File: src/rtl/wb_io_pkg.sv
// -----------------------------------------------------------------------------
// wb_io_pkg
// Shared types and defaults for the Wishbone IO arbiter slice.
//   state_e              : arbiter FSM states (IDLE / GNT_M0 / GNT_M1)
//   mst_e                : master index (M0 = core data, M1 = debug/JTAG)
//   TIMEOUT_CYC_DEFAULT  : default ACK timeout in cycles
//   other_mst()          : returns the opposite master index
// -----------------------------------------------------------------------------
package wb_io_pkg;

    typedef enum logic [1:0] {
        IDLE   = 2'd0,
        GNT_M0 = 2'd1,
        GNT_M1 = 2'd2
    } state_e;

    typedef enum logic {
        MST_M0 = 1'b0,
        MST_M1 = 1'b1
    } mst_e;

    localparam int unsigned TIMEOUT_CYC_DEFAULT = 255;

    function automatic mst_e other_mst(input mst_e m);
        return (m == MST_M0) ? MST_M1 : MST_M0;
    endfunction

endpackage

File: src/rtl/wb_rr_arb2.sv
// -----------------------------------------------------------------------------
// wb_rr_arb2
// Two-way round-robin grant decision, purely combinational.
// Ports:
//   req0_i / req1_i : request from master 0 / master 1
//   last_i          : master that received the previous grant
//   valid_o         : at least one request present
//   gnt_o           : master to grant (meaningful only when valid_o = 1)
// On a tie the master NOT recorded in last_i wins.
// -----------------------------------------------------------------------------
module wb_rr_arb2
    import wb_io_pkg::*;
(
    input  logic req0_i,
    input  logic req1_i,
    input  mst_e last_i,
    output logic valid_o,
    output mst_e gnt_o
);

    always_comb begin
        valid_o = req0_i | req1_i;
        gnt_o   = MST_M0;
        if (req0_i && req1_i) begin
            gnt_o = other_mst(last_i);
        end else if (req1_i) begin
            gnt_o = MST_M1;
        end
    end

endmodule

File: src/rtl/wb_io_arbiter.sv
// -----------------------------------------------------------------------------
// wb_io_arbiter
// Two-master (core M0, debug M1) to one IO slave Wishbone arbiter.
// Grants are held for the whole owner cycle (bursts stay with one owner) and
// one IDLE cycle separates successive grants. Slave signals are a
// combinational mux of the owner's request, so the first transfer appears one
// cycle after cyc is raised (the cycle in which the grant is registered).
// Ports:
//   clk, reset_n                       : clock, async active-low reset
//   m0_adr/dat_w/sel/we/cyc/stb (in)   : core master request
//   m0_dat_r/ack/err (out)             : core master response
//   m1_* (same as m0)                  : debug master request/response
//   s_adr/dat_w/sel/we/cyc/stb (out)   : IO slave request
//   s_dat_r/ack (in)                   : IO slave response
// Build option:
//   WB_IO_ARB_TIMEOUT_EN : enables the ACK timeout (owner err pulse after
//                          TIMEOUT_CYC stalled strobe cycles). Undefined: no
//                          counter, err outputs tied low.
// -----------------------------------------------------------------------------
module wb_io_arbiter
    import wb_io_pkg::*;
#(
    parameter int unsigned ADDR_W      = 32,
    parameter int unsigned DATA_W      = 32,
    parameter int unsigned TIMEOUT_CYC = TIMEOUT_CYC_DEFAULT
) (
    input  logic                clk,
    input  logic                reset_n,

    input  logic [ADDR_W-1:0]   m0_adr,
    input  logic [DATA_W-1:0]   m0_dat_w,
    input  logic [DATA_W/8-1:0] m0_sel,
    input  logic                m0_we,
    input  logic                m0_cyc,
    input  logic                m0_stb,
    output logic [DATA_W-1:0]   m0_dat_r,
    output logic                m0_ack,
    output logic                m0_err,

    input  logic [ADDR_W-1:0]   m1_adr,
    input  logic [DATA_W-1:0]   m1_dat_w,
    input  logic [DATA_W/8-1:0] m1_sel,
    input  logic                m1_we,
    input  logic                m1_cyc,
    input  logic                m1_stb,
    output logic [DATA_W-1:0]   m1_dat_r,
    output logic                m1_ack,
    output logic                m1_err,

    output logic [ADDR_W-1:0]   s_adr,
    output logic [DATA_W-1:0]   s_dat_w,
    output logic [DATA_W/8-1:0] s_sel,
    output logic                s_we,
    output logic                s_cyc,
    output logic                s_stb,
    input  logic [DATA_W-1:0]   s_dat_r,
    input  logic                s_ack
);

    state_e state_q, state_d;
    mst_e   last_q, last_d;
    logic   arb_valid;
    mst_e   arb_gnt;
    logic   tmo_hit;

    wb_rr_arb2 u_arb (
        .req0_i  (m0_cyc),
        .req1_i  (m1_cyc),
        .last_i  (last_q),
        .valid_o (arb_valid),
        .gnt_o   (arb_gnt)
    );

    // Reset leaves last_q = M1 so that M0 wins the first tie.
    always_ff @(posedge clk or negedge reset_n) begin
        if (!reset_n) begin
            state_q <= IDLE;
            last_q  <= MST_M1;
        end else begin
            state_q <= state_d;
            last_q  <= last_d;
        end
    end

    always_comb begin
        state_d = state_q;
        last_d  = last_q;
        case (state_q)
            IDLE: begin
                if (arb_valid) begin
                    state_d = (arb_gnt == MST_M0) ? GNT_M0 : GNT_M1;
                    last_d  = arb_gnt;
                end
            end
            GNT_M0:  if (!m0_cyc) state_d = IDLE;
            GNT_M1:  if (!m1_cyc) state_d = IDLE;
            default: state_d = IDLE;
        endcase
    end

    // Outputs decode only from the asynchronously reset state register, so
    // asserting reset_n forces every slave/ack/err output low immediately.
    always_comb begin
        s_adr   = '0;
        s_dat_w = '0;
        s_sel   = '0;
        s_we    = 1'b0;
        s_cyc   = 1'b0;
        s_stb   = 1'b0;
        m0_ack  = 1'b0;
        m0_err  = 1'b0;
        m1_ack  = 1'b0;
        m1_err  = 1'b0;
        case (state_q)
            GNT_M0: begin
                s_adr   = m0_adr;
                s_dat_w = m0_dat_w;
                s_sel   = m0_sel;
                s_we    = m0_we;
                s_cyc   = m0_cyc;
                s_stb   = m0_stb & ~tmo_hit;
                m0_ack  = s_ack & ~tmo_hit;
                m0_err  = tmo_hit;
            end
            GNT_M1: begin
                s_adr   = m1_adr;
                s_dat_w = m1_dat_w;
                s_sel   = m1_sel;
                s_we    = m1_we;
                s_cyc   = m1_cyc;
                s_stb   = m1_stb & ~tmo_hit;
                m1_ack  = s_ack & ~tmo_hit;
                m1_err  = tmo_hit;
            end
            default: ;
        endcase
    end

    assign m0_dat_r = s_dat_r;
    assign m1_dat_r = s_dat_r;

`ifdef WB_IO_ARB_TIMEOUT_EN
    localparam int unsigned         TMO_W   = $clog2(TIMEOUT_CYC + 1);
    localparam logic [TMO_W-1:0]    TMO_MAX = TMO_W'(TIMEOUT_CYC);

    logic [TMO_W-1:0] tmo_q, tmo_d;

    // The hit cycle is the one after the count reaches TIMEOUT_CYC; strobe is
    // masked during it, so the count restarts from zero afterwards.
    assign tmo_hit = (state_q != IDLE) && (tmo_q == TMO_MAX);

    always_comb begin
        tmo_d = tmo_q;
        if ((state_q == IDLE) || (state_d != state_q) || tmo_hit || s_ack) begin
            tmo_d = '0;
        end else if (s_stb && (tmo_q != TMO_MAX)) begin
            tmo_d = tmo_q + 1'b1;
        end
    end

    always_ff @(posedge clk or negedge reset_n) begin
        if (!reset_n) begin
            tmo_q <= '0;
        end else begin
            tmo_q <= tmo_d;
        end
    end
`else
    assign tmo_hit = 1'b0;
`endif

endmodule

File: config.mk
export PLATFORM = asap7
export DESIGN_NAME = wb_io_arbiter
export DESIGN_NICKNAME = d
export VERILOG_FILES = /design/src/rtl/wb_io_pkg.sv /design/src/rtl/wb_rr_arb2.sv /design/src/rtl/wb_io_arbiter.sv
export SDC_FILE = /design/constraint.sdc
export NUM_CORES = 1
export LEC_CHECK = 0
export ABC_AREA = 1
export BUFFER_PORTS_ARGS = -buffer_cell BUFx2_ASAP7_75t_R
export CAP_MARGIN = 30
export CORE_AREA = 1.2 1.2 9.8 10
export CORNER = BC
export DETAILED_ROUTE_END_ITERATION = 10
export DIE_AREA = 0 0 11 11.2
export PLACE_DENSITY = 0.83
export SLEW_MARGIN = 10
export SYNTH_ARGS = -nofsm -noshare
export SYNTH_HDL_FRONTEND = slang
export SYNTH_SLANG_ARGS = --single-unit
File: constraint.sdc
# times in ps, capacitances in fF
create_clock -name clk -period 345 [get_ports clk]
set_clock_uncertainty 20 [all_clocks]
set_input_delay 69 -clock clk [delete_from_list [all_inputs] [get_ports clk]]
set_output_delay 69 -clock clk [all_outputs]
set_load 10 [all_outputs]
==> results of run 1 <==
-- worst max-delay path, cell delays in order, from the launching register on --
cell	delay, ps
DFFASRHQNx1	58
INVx2	16
NOR2x2	9
BUFx3	31
AO22x2	33
BUFx2	25
-- worst max path at each step --
stage	startpoint	slack, ps	endpoint	cells past startpoint
final	state_q[1]	46	s_adr[4]	5
after global routing	state_q[1]	41	s_adr[5]	5
after CTS	state_q[1]	50	s_adr[4]	5
after detailed placement	state_q[1]	78	s_adr[5]	5
after global placement	state_q[1]	80	s_adr[5]	5
after floorplan	state_q[0]	107	s_cyc	4
-- registers in the layout (all words and copies together) (netlist names) --
name	flops
state_q	2
last_q	1
-- area by class of cell --
class | count | share of cell area, %
inverter | 4 | 0.729
clock buffer | 4 | 0.912
sequential | 3 | 3.56
timing repair buffer | 221 | 50.5
multi-input combinational | 87 | 37.7
tie | 5 | 0.684
tap | 64 | 5.83
-- metal layers --
metal	up-vias	routed length [µm]	global-route usage, %
M7	-	0	0
M6	4	16	1.54
M5	49	111	4.84
M4	155	131	4.65
M3	264	329	13.5
M2	1142	290	15.0
M1	881	-	-
-- cells in the final DEF, fill, tap and decap left out --
cell type | netlist | layout
TIEHIx1 | 1 | 3
AND3x1 | 3 | 3
AOI21x1 | 1 | 1
AO22x2 | 69 | 69
NOR2x2 | 2 | 2
AO21x1 | 1 | 1
OAI21x1 | 1 | 1
INVx2 | 1 | 1
AO31x2 | 1 | 1
INVx1 | 2 | 2
BUFx3 | 1 | 4
INVx4 | 1 | 1
BUFx2 | 73 | 221
NAND2x1 | 6 | 6
TIELOx1 | 1 | 2
DFFASRHQNx1 | 3 | 3
NOR2x1 | 1 | 1
NAND3x1 | 1 | 1
AO22x1 | 1 | 1
-- kinds of logic after synthesis --
group           share of synthesized area, %
buf+inv                                 33.4
compound gates                          53.8
simple gates                            6.65
flops                                   5.70
other cells                            0.438
-- metrics by stage --
step           worst slack, ps  area [µm²]
2_1_floorplan              107        20.1
3_3_place_gp              79.9        31.7
3_5_place_dp              77.8        31.7
4_1_cts                   50.4        32.0
5_1_grt                   40.6        32.0
6_report                  45.9        32.0
-- power breakdown --
| part | switching, µW | leakage, µW | internal, µW | total, µW |
|---|---|---|---|---|
| logic | 706 | 0.0169 | 322 | 1030 |
| clock network | 6.80 | 0.000174 | 15.1 | 21.9 |
| registers | 10.8 | 0.000340 | 22.5 | 33.3 |
==> results_dict.tcl, run 1 <==
set metrics [dict create \
    power_uw 1080 \
    cts_made_buffers 3 \
    reg2reg_from "state_q[0]" \
    netlist_area_um2 20.0 \
    nets 502 \
    grt_pass1_wl_um 1250 \
    worst_pin_slew_ps 75.9 \
    regToRegEndpoint "state_q[0]" \
    via_count 2495 \
    async_flop_share_pct 100 \
    cts_hold_buf 0 \
    cts_tree "built" \
    whs_ps 17.4 \
    drv_cap 0 \
    cp-end-kind "primary output" \
    synthTopCellsByArea "AO22x2 50%, BUFx2 27%, DFFASRHQNx1 5.7%" \
    initial_core_util_pct 27.1 \
    htree_levels 1 \
    avgViaCountPerCell 6.43 \
    fin_cells 388 \
    fin_setup_tns_ps 0 \
    die_w_um 11 \
    synth_commonest_cells "73 x BUFx2, 69 x AO22x2, 7 x BUFx6f" \
    period_needed_ps 299 \
    wl_um 879 \
    seq_area_um2 1.14 \
    placed_cells_incl_taps 384 \
    ff2ff_path_depth 5 \
    synth_ff_type "DFFASRHQNx1" \
    multi_input_area_um2 12.1 \
    ios 316 \
    seq_area_frac_synth_pct 5.70 \
    die_height_um 11.2 \
    drive_above_1_share_pct 92.3 \
    rsz0062_at_grt "false" \
    fillCellCount 368 \
    cts_resized 0 \
    final_antenna_net_count 0 \
    grt_max_degree 41 \
    clock-sinks 3 \
    coreArea_um2 73.7 \
    port-buffer-count 217 \
    cp.arrival_ps 210 \
    dieArea_um2 123 \
    p_leak_uw 0.0175 \
    num_rows 32 \
    cts.clk_slew.worst_paths_ps 7 \
    yosysWarnings 1 \
    synth_top_area_share_pct 50.4 \
    r2r_slack_ps 157 \
    cts-root-buf "BUFx2" \
    synth_area_per_cell_um2 0.113 \
    hold_viol_final 0 \
    finish.utilization_pct 43.4 \
    powerDensity_nw_per_um2 33900 \
    synth_area_leader_cell "AO22x2" \
    slew_viol_final 0 \
    startpoint_type "flop" \
    hold_path.class "in -> async" \
    post-synth-top-count-cell "BUFx2" \
    crit_type "reg -> out" \
    worstPathRequired_ps 256 \
    ys_seq_elements 3 \
    ys_types 20 \
    place_congestion 0.522 \
    postCtsSetupRepairBufs 0 \
    clk_path_buf_depth 2 \
    grt_overflow 0 \
    clk_latency_ps 25 \
    grtUsageTotal_pct 7.83 \
    wl_per_cell_um 2.27 \
    status "completed" \
    drt_iter0_drc 14 \
    setup_viol 0 \
    num_antenna_cells 0 \
    synthCells 177 \
    fin_crit_sh_pct 86.7 \
    slew_headroom_pct 76.3 \
    grt_pass1_vias 2445 \
    drt_first_pass_iters 3 \
    drc 0 \
    fmax_mhz 3340 \
    syn2layout_area_growth_pct 60.3 \
    worstPathMaxFanout 40 \
    place.detailed.hpwl_um 778 \
    irDropWorstVdd_v 0.00647 \
]
Power figures use the tool's default switching activity.
==> run 2, diff against run 1 <==
--- a/config.mk
+++ b/config.mk
@@ -13,6 +13,7 @@
 export DETAILED_ROUTE_END_ITERATION = 10
 export DIE_AREA = 0 0 11 11.2
 export PLACE_DENSITY = 0.83
+export SETUP_SLACK_MARGIN = 50.0
 export SLEW_MARGIN = 10
 export SYNTH_ARGS = -nofsm -noshare
 export SYNTH_HDL_FRONTEND = slang
==> constraint.sdc (replaced) <==
# times in ps, capacitances in fF
create_clock -name clk -period 360 [get_ports clk]
set_clock_uncertainty 20 [all_clocks]
set_input_delay 72 -clock clk [delete_from_list [all_inputs] [get_ports clk]]
set_output_delay 72 -clock clk [all_outputs]
set_load 10 [all_outputs]
==> results_dict.tcl, run 2 (synthesized netlist as in run 1, its figures left out) <==
set metrics [dict create \
    status "completed" \
    avgViaCountPerCell 6.19 \
    cts-root-buf "BUFx2" \
    initial_core_util_pct 27.1 \
    crit_end "s_adr[24]" \
    irDropWorstVdd_v 0.00567 \
    grt_pass1_vias 2449 \
    fmax_mhz 3390 \
    wirelength_m2_um 279 \
    top_regs "state_q: 2 flops, last_q: 1 flops" \
    die_height_um 11.2 \
    drt_first_pass_iters 3 \
    num_rows 32 \
    clock-sinks 3 \
    fin_crit_sh_pct 82.0 \
    nets 507 \
    worstPathMaxFanout 40 \
    place_congestion 0.528 \
    cp-end-kind "primary output" \
    multi_input_area_um2 12.2 \
    grt_overflow 0 \
    largest_register_ffs 2 \
    final_common_cell "BUFx2" \
    grt_max_degree 41 \
    r2r_slack_ps 175 \
    drc 0 \
    regToRegEndpoint "state_q[0]" \
    slew_viol_final 0 \
    seq_area_um2 1.14 \
    drv_cap 0 \
    final_antenna_net_count 0 \
    htree_levels 1 \
    layout_common_cells "221 x BUFx2, 69 x AO22x2, 6 x NAND2x1" \
    wl_per_cell_um 2.28 \
    place.detailed.hpwl_um 775 \
    critPathLaunch "state_q[1]" \
    reg2reg_from "state_q[0]" \
    powerDensity_nw_per_um2 32400 \
    clk_path_buf_depth 2 \
    cts.clk_slew.worst_paths_ps 7 \
    fin_setup_tns_ps 0 \
    cts_made_buffers 3 \
    syn2layout_area_growth_pct 63.0 \
    whs_ps 20.2 \
    slew_headroom_pct 75.2 \
    rsz0062_at_grt "false" \
    startpoint_type "flop" \
    power_uw 1050 \
    worst_pin_slew_ps 79.3 \
    drive_above_1_share_pct 91.8 \
    hold_path.class "in -> async" \
    wl_m4_um 137 \
    hold_viol_final 0 \
    drt_iter0_drc 54 \
    grt_pass1_wl_um 1290 \
    die_w_um 11 \
    setup_viol 0 \
    via_count 2434 \
    dieArea_um2 123 \
    dr_wl_m3_um 356 \
    worst_slack_ps 64.7 \
    fillCellCount 371 \
    ios 316 \
    worstPathRequired_ps 268 \
    p_leak_uw 0.0180 \
    place_ws_ps 67.1 \
    ff2ff_path_depth 5 \
    coreArea_um2 73.7 \
    port-buffer-count 217 \
    grtUsageTotal_pct 8.15 \
    cp.arrival_ps 203 \
    wl_um 896 \
    period_needed_ps 295 \
    num_antenna_cells 0 \
    postCtsSetupRepairBufs 5 \
    top_register "state_q" \
    cts_hold_buf 0 \
    finish.utilization_pct 44.1 \
    crit_type "reg -> out" \
    cts_resized 0 \
    cts_tree "built" \
    clk_latency_ps 25 \
]
==> run 2: critical path, stage by stage, from the launching register on <==
cell,delay [ps]
DFFASRHQNx1,44
INVx2,15
NOR2x2,22
BUFx6f,28
AO22x2,29
BUFx2,25
==> run 2: how the worst min path moves through the flow <==
stage          cells past startpoint  slack (ps)         end
2_1_floorplan                      3          25      last_q
3_3_place_gp                       3          26      last_q
3_5_place_dp                       3          27      last_q
4_1_cts                            1          20  state_q[0]
5_1_grt                            1          20  state_q[0]
6_report                           1          20  state_q[0]
==> run 2: layout make-up <==
type,instances,share of cell area (%)
Inverter,4,0.717
Sequential cell,3,3.49
Clock buffer,4,0.896
Tie cell,5,0.672
Multi-Input combinational cell,89,37.6
Timing Repair Buffer,224,50.9
Tap cell,64,5.73
==> run 2: through the flow <==
step                area, µm²  instances
finish                   32.5        393
global route             32.5        393
CTS                      32.5        393
detailed placement       31.6        382
global placement         31.6        382
floorplan                20.1        180
==> run 2: where the power goes <==
group / switching (µW) / total [µW] / internal, µW
clock: 6.44 / 20.9 / 14.5
combinational: 690 / 1010 / 319
sequential: 3.30 / 24.8 / 21.5
==> run 2: layer usage <==
layer | global-route usage [%] | vias to the layer above | share of wire, %
M7 | 0 | - | 0
M2 | 15.0 | 1091 | 31
M1 | - | 893 | -
M4 | 5.04 | 153 | 15
M3 | 14.9 | 248 | 40
M5 | 4.40 | 49 | 12
M6 | 1.54 | 0 | 1.9
